### src/rtl/mem_tp_ctrl.sv
// mem_tp_ctrl: sequencing controller in front of a two-port bit-write memory (write port A, registered read port B)
// Ports:
//   clk, reset                        clock and synchronous active-high reset
//   init_req, init_busy               zero-fill sweep request pulse and pending/running flag
//   wr_valid/wr_ready/addr/mask/data  write request channel
//   rd_valid/rd_ready/rd_addr         read request channel
//   rdata_valid/rdata_ready/rdata     2-entry in-order read response buffer
//   mem_ena/wea/addra/dina            memory write port A
//   mem_enb/addrb/doutb               memory read port B, doutb valid the cycle after enb
module mem_tp_ctrl #(
    parameter int MEM_DATAWIDTH = 128,
    parameter int MEM_ADDRWIDTH = 14,
    parameter bit INIT_EN       = 1'b1
) (
    input  logic                     clk,
    input  logic                     reset,
    input  logic                     init_req,
    output logic                     init_busy,
    input  logic                     wr_valid,
    output logic                     wr_ready,
    input  logic [MEM_ADDRWIDTH-1:0] wr_addr,
    input  logic [MEM_DATAWIDTH-1:0] wr_mask,
    input  logic [MEM_DATAWIDTH-1:0] wr_data,
    input  logic                     rd_valid,
    output logic                     rd_ready,
    input  logic [MEM_ADDRWIDTH-1:0] rd_addr,
    output logic                     rdata_valid,
    input  logic                     rdata_ready,
    output logic [MEM_DATAWIDTH-1:0] rdata,
    output logic                     mem_ena,
    output logic [MEM_DATAWIDTH-1:0] mem_wea,
    output logic [MEM_ADDRWIDTH-1:0] mem_addra,
    output logic [MEM_DATAWIDTH-1:0] mem_dina,
    output logic                     mem_enb,
    output logic [MEM_ADDRWIDTH-1:0] mem_addrb,
    input  logic [MEM_DATAWIDTH-1:0] mem_doutb
);
    typedef enum logic {INIT, RUN} state_t;
    state_t                   state;
    logic [MEM_ADDRWIDTH-1:0] cnt;
    logic                     init_pend;
    logic                     inflight;
    logic [1:0]               count;
    logic [MEM_DATAWIDTH-1:0] fifo0, fifo1;
    logic                     in_init, run_ok, wr_fire, rd_fire, pop, space;
    logic [1:0]               slot;

    // reset gating keeps both channels and port A quiet during the reset cycle itself
    assign in_init     = !reset && state == INIT;
    assign run_ok      = !reset && state == RUN && !init_pend;
    assign wr_ready    = run_ok;
    assign wr_fire     = wr_valid && run_ok;
    assign pop         = rdata_valid && rdata_ready;
    // a read may only issue if its response is guaranteed a FIFO slot
    assign space       = ({1'b0, count} + {2'b0, inflight} - {2'b0, pop}) < 3'd2;
    // same-address write wins; the read retries next cycle and sees the new data
    assign rd_ready    = run_ok && space && !(wr_fire && wr_addr == rd_addr);
    assign rd_fire     = rd_valid && rd_ready;
    assign init_busy   = state == INIT || init_pend;
    assign rdata_valid = count != 2'd0;
    assign rdata       = fifo0;
    assign mem_ena     = in_init || wr_fire;
    assign mem_wea     = in_init ? '1 : (wr_fire ? wr_mask : '0);
    assign mem_addra   = in_init ? cnt : wr_addr;
    assign mem_dina    = in_init ? '0 : wr_data;
    assign mem_enb     = rd_fire;
    assign mem_addrb   = rd_addr;
    // FIFO position the incoming response lands in, after any same-cycle pop
    assign slot        = count - {1'b0, pop};

    always_ff @(posedge clk) begin
        if (reset) begin
            state     <= INIT_EN ? INIT : RUN;
            cnt       <= '0;
            init_pend <= 1'b0;
            inflight  <= 1'b0;
            count     <= 2'd0;
        end else begin
            inflight <= rd_fire;
            count    <= count + {1'b0, inflight} - {1'b0, pop};
            if (pop) fifo0 <= fifo1;
            if (inflight && slot == 2'd0) fifo0 <= mem_doutb;
            if (inflight && slot != 2'd0) fifo1 <= mem_doutb;
            if (state == INIT) begin
                cnt <= cnt + 1'b1;
                if (&cnt) state <= RUN;
            end else if (init_pend && !inflight) begin
                state     <= INIT;
                cnt       <= '0;
                init_pend <= 1'b0;
            end else if (init_req) begin
                init_pend <= 1'b1;
            end
        end
    end
endmodule

### config.mk
export PLATFORM = ihp-sg13g2
export DESIGN_NAME = mem_tp_ctrl
export DESIGN_NICKNAME = d
export VERILOG_FILES = /design/src/rtl/mem_tp_ctrl.sv
export SDC_FILE = /design/constraint.sdc
export NUM_CORES = 1
export LEC_CHECK = 0
export ABC_AREA = 1
export BUFFER_PORTS_ARGS = -buffer_cell sg13g2_buf_1
export CAP_MARGIN = 15
export CELL_PAD_IN_SITES_DETAIL_PLACEMENT = 1
export CELL_PAD_IN_SITES_GLOBAL_PLACEMENT = 1
export CORE_ASPECT_RATIO = 0.8
export CORE_MARGIN = 35
export CORE_UTILIZATION = 38
export DETAILED_ROUTE_END_ITERATION = 10
export PLACE_DENSITY_LB_ADDON = 0.2
export SLEW_MARGIN = 20
export SYNTH_ARGS = -nofsm -noshare
export SYNTH_HDL_FRONTEND = slang
export SYNTH_SLANG_ARGS = --single-unit
### constraint.sdc
create_clock -name clk -period 1.4 [get_ports clk]
set_input_delay 0.28 -clock clk [delete_from_list [all_inputs] [get_ports clk]]
set_output_delay 0.28 -clock clk [all_outputs]
set_load 0.05 [all_outputs]
==> flow_metrics.py, run 1 <==
metrics = {
    "run_status": {
        "status": "finished with violations",
        "violations": "negative setup slack",
    },
    "logic_synthesis": {
        "synth.avg_cell_area_um2": 14.3,
        "yosysWarningCount": 1,
        "ys_ff_latch": 275,
        "yosys-top-cells-count": "inv_1, dfrbpq_1, nor2_1, a21oi_1, o21ai_1",
        "synth_most_common_cell": "inv_1",
        "synth_area_um2": 26800,
        "yosys_most_used_dff": "dfrbpq_1",
        "synth_top_area_share_pct": 50.3,
        "ys_top_cells_by_area": "dfrbpq_1, a21oi_1, o21ai_1, nor2_1, inv_1",
        "ys_types": 29,
        "seq_area_frac_synth_pct": 50.3,
        "synth_top_area_cell": "dfrbpq_1",
        "syn-instance-count": 1867,
    },
    "drt": {
        "wl_per_cell_um": 44.4,
        "drc": 0,
        "wl_um": 140000,
        "postRouteAntennaNets": 0,
        "vias_per_cell": 5.80,
        "vias": 18353,
        "drt_iter0_markers": 1777,
        "first_pass_iters": 5,
    },
    "sta": {
        "report.final.slew_viol_count": 0,
        "hold_violations": 0,
        "rsz0062_at_grt": "yes",
        "fin_crit_sh_pct": 116,
        "fmax_mhz": 613,
        "setup_viol": 262,
        "maxSlewHeadroom_pct": 87.2,
        "fin_setup_tns_ns": -28.88,
        "skew_ns": 0.0122,
        "fin_ws_ns": -0.230,
        "drv_fanout": 0,
        "final.min_clock_period_ns": 1.63,
        "worst_slew_pin_slew_ns": 0.320,
    },
    "critical_path": {
        "crit_chain": "inv_4 -> nor3_2 -> nand2_2 -> buf_8 -> buf_1 -> buf_4 -> buf_8 -> o21ai_1 -> buf_8",
        "start_kind": "flip-flop",
        "worst_path_max_delay_cell": "dfrbpq_2",
        "max_stage_delay_ns": 0.20,
        "cp.depth": 9,
        "cp_top_family": "buffers and inverters",
        "r2r_cells": 9,
        "worst_ep_arrival_time_ns": 1.35,
        "crit_top_cell": "buf_8",
        "required_ns": 1.12,
        "crit_fanout": 8,
        "path_class": "flip-flop to output port",
        "end_kind": "output port",
        "cp_num_buf_inv": 6,
    },
    "global_routing": {
        "first_global_vias": 17899,
        "grt.total_usage_pct": 15.1,
        "grt_antenna_before_repair": 8,
        "overflow": 0,
        "grt_max_degree": 9,
        "grt_pass1_wl_um": 178000,
    },
    "floorplan": {
        "num_tap_cells": 0,
        "start_util_pct": 38.5,
        "die_w_um": 367,
        "die_area_um2": 113000,
        "rows": 62,
        "core_area_um2": 69500,
        "die_h_um": 307,
        "io-pin-count": 836,
    },
    "final_layout": {
        "syn2layout_area_growth_pct": 64.5,
        "drive_gt1_share_pct": 20.4,
        "nets": 3579,
        "stdcell_area_um2": 44000,
    },
    "clock_network": {
        "ctsHoldBuffers": 0,
        "cts_root_buf": "buf_16",
        "htree_levels": 3,
        "clk_latency_ns": 0.26,
        "cts.clk_slew.worst_paths_ns": 0.03,
        "tritoncts": "built",
        "clock_path_buffers": 3,
        "clkSinkCount": 275,
        "cts_buffers": 44,
    },
    "hold_path": {
        "hold_class": "input port to flip-flop",
        "worstHoldPathCells": 3,
    },
    "power": {
        "p_leak_nw": 1640,
        "p_per_area_nw_per_um2": 538,
        "ir_drop_uv": 8660,
    },
    "placed_design": {
        "post-dp-hpwl_um": 120000,
        "place_area_um2": 40400,
        "place.gp.congestion": 0.761,
        "pre_cts_ws_ns": -0.338,
        "io_buffer_count": 835,
    },
    "job": {
        "drv_cap": 0,
    },
}
-- state kept, by name (all words and copies together), names as in the netlist --
signal	count
rdata	128
fifo1	128
init_pend	1
inflight	1
cnt	14
state	1
count	2
-- through the flow --
step                utilization, %  hold WS, ns  instances  power, W
detailed placement            58.1        0.282       3100    0.0158
global route                  63.3        0.141       3166    0.0243
CTS                           61.9        0.137       3156    0.0235
floorplan                        -        0.269       2141    0.0137
finish                        63.3        0.204       3166    0.0237
global placement              58.0        0.278       3098    0.0157
-- area by class of cell --
cell class                 count  area [um2]
antenna                        1        5.44
tie                          275        2000
multi-input combinational   1162       10400
fill                        4789       25500
clock buffer                  50        2270
sequential                   275       13500
inverter                     278        1530
timing repair buffer        1125       14300
-- repair_timing --
item	CTS	global route
setup buffers	7	10
gates cloned	0	0
gates resized for setup	60	195
endpoints found under the setup margin	275	289
pin swaps	17	25
-- metal layers --
| layer | track usage (%) | routed length [um] |
|---|---|---|
| Metal5 | 0.367 | 1650 |
| Metal4 | 2.76 | 12400 |
| Metal3 | 20.3 | 51000 |
| Metal2 | 39.2 | 75400 |
-- kinds of logic after synthesis --
kind of cell / Yosys count / synth area share, %
and+or+nand+nor: 606 / 17.7
other: 1 / 0.0271
muxes: 9 / 0.610
DFF: 275 / 50.3
xor gates and xnor gates: 11 / 0.597
AOI/OAI and AO/OA: 536 / 18.2
buffers and inverters: 429 / 12.5
-- layout by cell type, fill, tap and decap left out, types with 50 or more instances in the layout --
cell type and count:
buf_2 50, nand2_1 167, o21ai_1 261, nor2b_2 129, nor2_1 271, buf_16 53
dfrbpq_1 274, buf_8 340, a21oi_1 270, buf_4 53, tiehi 275, inv_1 276
buf_1 679
-- worst register-to-register path: stages (launching register included) --
cell,delay [ns]
dfrbpq_1,0.21
inv_1,0.09
nand3_1,0.08
buf_2,0.09
buf_4,0.14
buf_2,0.15
buf_1,0.19
nor2_1,0.07
a21oi_1,0.09
a21oi_1,0.07
-- report_power, final --
part           switching, W  internal [W]
Combinational       0.00310       0.00158
Sequential         0.000196        0.0111
Clock               0.00248       0.00519
-- path summary, 6_finish.rpt --
check	start	to	slack, ns
setup / recovery	state$_SDFF_PP0_	mem_wea[3]	-0.23
hold / removal	mem_doutb[39]	fifo1[39]$_DFFE_PP_	0.20
setup reg to reg	count[1]$_SDFF_PP0_	rdata[46]$_DFFE_PP_	0.09
hold reg to reg	fifo1[71]$_DFFE_PP_	fifo1[71]$_DFFE_PP_	0.29
Power figures use the tool's default switching activity.
==> run 2: changes to the inputs <==
--- a/config.mk
+++ b/config.mk
@@ -14,7 +14,7 @@
 export CORE_MARGIN = 35
 export CORE_UTILIZATION = 38
 export DETAILED_ROUTE_END_ITERATION = 10
-export PLACE_DENSITY_LB_ADDON = 0.2
+export PLACE_DENSITY = 0.88
 export SLEW_MARGIN = 20
 export SYNTH_ARGS = -nofsm -noshare
 export SYNTH_HDL_FRONTEND = slang
==> run 2 against run 1 <==
Against the previous run: the run still ends with negative setup slack unresolved; cell area increased by 4.0%; first-iteration DRC count is 23% higher; total power up 2.5%; sequential power about the same; utilization grew 2.5 points; cell count up 0.98%; register-to-register slack worse by 0.15 ns; via count up 9.5%; die area unchanged; combinational power up 9.4%; critical path type unchanged; critical endpoint is now mem_wea[10].
==> flow_metrics.py, run 2 (synthesis gave the netlist of run 1 again) <==
metrics = {
    "sta": {
        "drv_fanout": 0,
        "fin_setup_tns_ns": -44.45,
        "hold_violations": 0,
        "final.min_clock_period_ns": 1.76,
        "report.final.slew_viol_count": 0,
        "worst_slew_pin_slew_ns": 0.392,
        "setup_viol": 273,
        "fin_crit_sh_pct": 126,
        "skew_ns": 0.0109,
        "fmax_mhz": 567,
        "hold_slack_ns": 0.206,
        "fin_ws_ns": -0.364,
        "maxSlewHeadroom_pct": 84.4,
        "rsz0062_at_grt": "yes",
    },
    "drt": {
        "first_pass_iters": 5,
        "drt-metal2-wl_um": 82900,
        "drt_iter0_markers": 2190,
        "vias_per_cell": 6.29,
        "wl_metal4_um": 18800,
        "vias": 20100,
        "wl_per_cell_um": 50.3,
        "postRouteAntennaNets": 0,
        "wl_um": 161000,
        "drc": 0,
        "wl_metal3_um": 56500,
    },
    "clock_network": {
        "clk_latency_ns": 0.27,
        "clkSinkCount": 275,
        "clock_path_buffers": 3,
        "htree_levels": 3,
        "cts_buffers": 44,
        "cts_root_buf": "buf_16",
        "ctsHoldBuffers": 0,
        "cts.clk_slew.worst_paths_ns": 0.03,
        "tritoncts": "built",
    },
    "placed_design": {
        "place.gp.congestion": 0.762,
        "post-dp-hpwl_um": 124000,
        "dp.cells": 3099,
        "io_buffer_count": 835,
        "pre_cts_ws_ns": -0.217,
    },
    "floorplan": {
        "core_area_um2": 69500,
        "die_area_um2": 113000,
        "start_util_pct": 38.5,
        "io-pin-count": 836,
        "rows": 62,
        "die_h_um": 307,
        "num_tap_cells": 0,
        "die_w_um": 367,
    },
    "hold_path": {
        "hold_class": "input port to flip-flop",
    },
    "run_status": {
        "violations": "negative setup slack",
        "status": "finished with violations",
    },
    "final_layout": {
        "final_cell_mix": "buf_1, buf_8, inv_1",
        "syn2layout_area_growth_pct": 71.1,
        "drive_gt1_share_pct": 21.2,
        "final_common_cell": "buf_1",
        "final_cells": 3197,
        "nets": 3605,
    },
    "job": {
        "drv_cap": 0,
    },
    "power": {
        "ir_drop_uv": 12300,
        "p_leak_nw": 1560,
        "total_power_w": 0.0243,
        "p_per_area_nw_per_um2": 531,
    },
    "global_routing": {
        "overflow": 0,
        "first_global_vias": 19286,
        "grt_antenna_before_repair": 16,
        "grt_max_degree": 9,
        "grt_pass1_wl_um": 205000,
        "grt.total_usage_pct": 17.5,
    },
    "critical_path": {
        "path_class": "flip-flop to output port",
        "start_kind": "flip-flop",
        "end_kind": "output port",
        "crit_fanout": 8,
        "worst_ep_arrival_time_ns": 1.48,
        "required_ns": 1.12,
    },
}
[run 2: cell count changes in the layout (fill, tap and decap cells not counted), sizes merged]
cell	previous run	this run
antennanp	1	6
buf	1175	1201
[run 2: per-stage QoR]
stage          utilization (%)  area (um2)
3_5_place_dp              58.3       40500
2_1_floorplan                -       28800
3_3_place_gp              58.2       40500
4_1_cts                   65.2       45400
5_1_grt                   65.8       45800
6_report                  65.8       45800
[run 2: area by class of cell]
type / instances / area, um2
Sequential cell: 275 / 13500
Tie cell: 275 / 2000
Fill cell: 4650 / 23700
Multi-Input combinational cell: 1162 / 10400
Clock buffer: 50 / 2270
Timing Repair Buffer: 1151 / 16000
Inverter: 278 / 1520
Antenna cell: 6 / 32.7
[run 2: worst paths after layout]
| check | cells after the start | endpoint | slack (ns) | startpoint |
|---|---|---|---|---|
| max | 7 | mem_wea[10] | -0.36 | init_pend$_SDFFE_PP0P_ |
| max reg2reg | 10 | rdata[97]$_DFFE_PP_ | -0.06 | count[1]$_SDFF_PP0_ |
| min | 3 | fifo1[27]$_DFFE_PP_ | 0.21 | mem_doutb[27] |
| min reg2reg | 2 | fifo1[18]$_DFFE_PP_ | 0.29 | fifo1[18]$_DFFE_PP_ |
[run 2: layer usage]
| layer | global-route usage (%) | vias up | part of all wire (%) |
|---|---|---|---|
| Metal5 | 0.886 | - | 1.6 |
| Metal4 | 4.52 | 111 | 12 |
| Metal3 | 22.5 | 1460 | 35 |
| Metal2 | 44.5 | 10055 | 52 |
| Metal1 | - | 8474 | - |
[run 2: power by group]
group | total, W | internal, W | switching, W
clock | 0.00780 | 0.00519 | 0.00261
combinational | 0.00512 | 0.00179 | 0.00334
sequential | 0.0114 | 0.0111 | 0.000230
total | 0.0243 | 0.0181 | 0.00617
[run 2: critical path, cell delays in order (launching register included)]
cell      delay, ns
dfrbpq_2       0.21
nor3_2         0.17
nand2_2        0.11
buf_8          0.13
buf_8          0.10
buf_16         0.08
o21ai_1        0.24
buf_8          0.17
[run 2: timing repair]
action                                  CTS  global route
pin swaps                                12            23
gates resized for setup                 290            30
endpoints found under the setup margin  272           295
setup buffers                            24            21
gates cloned                              0             0
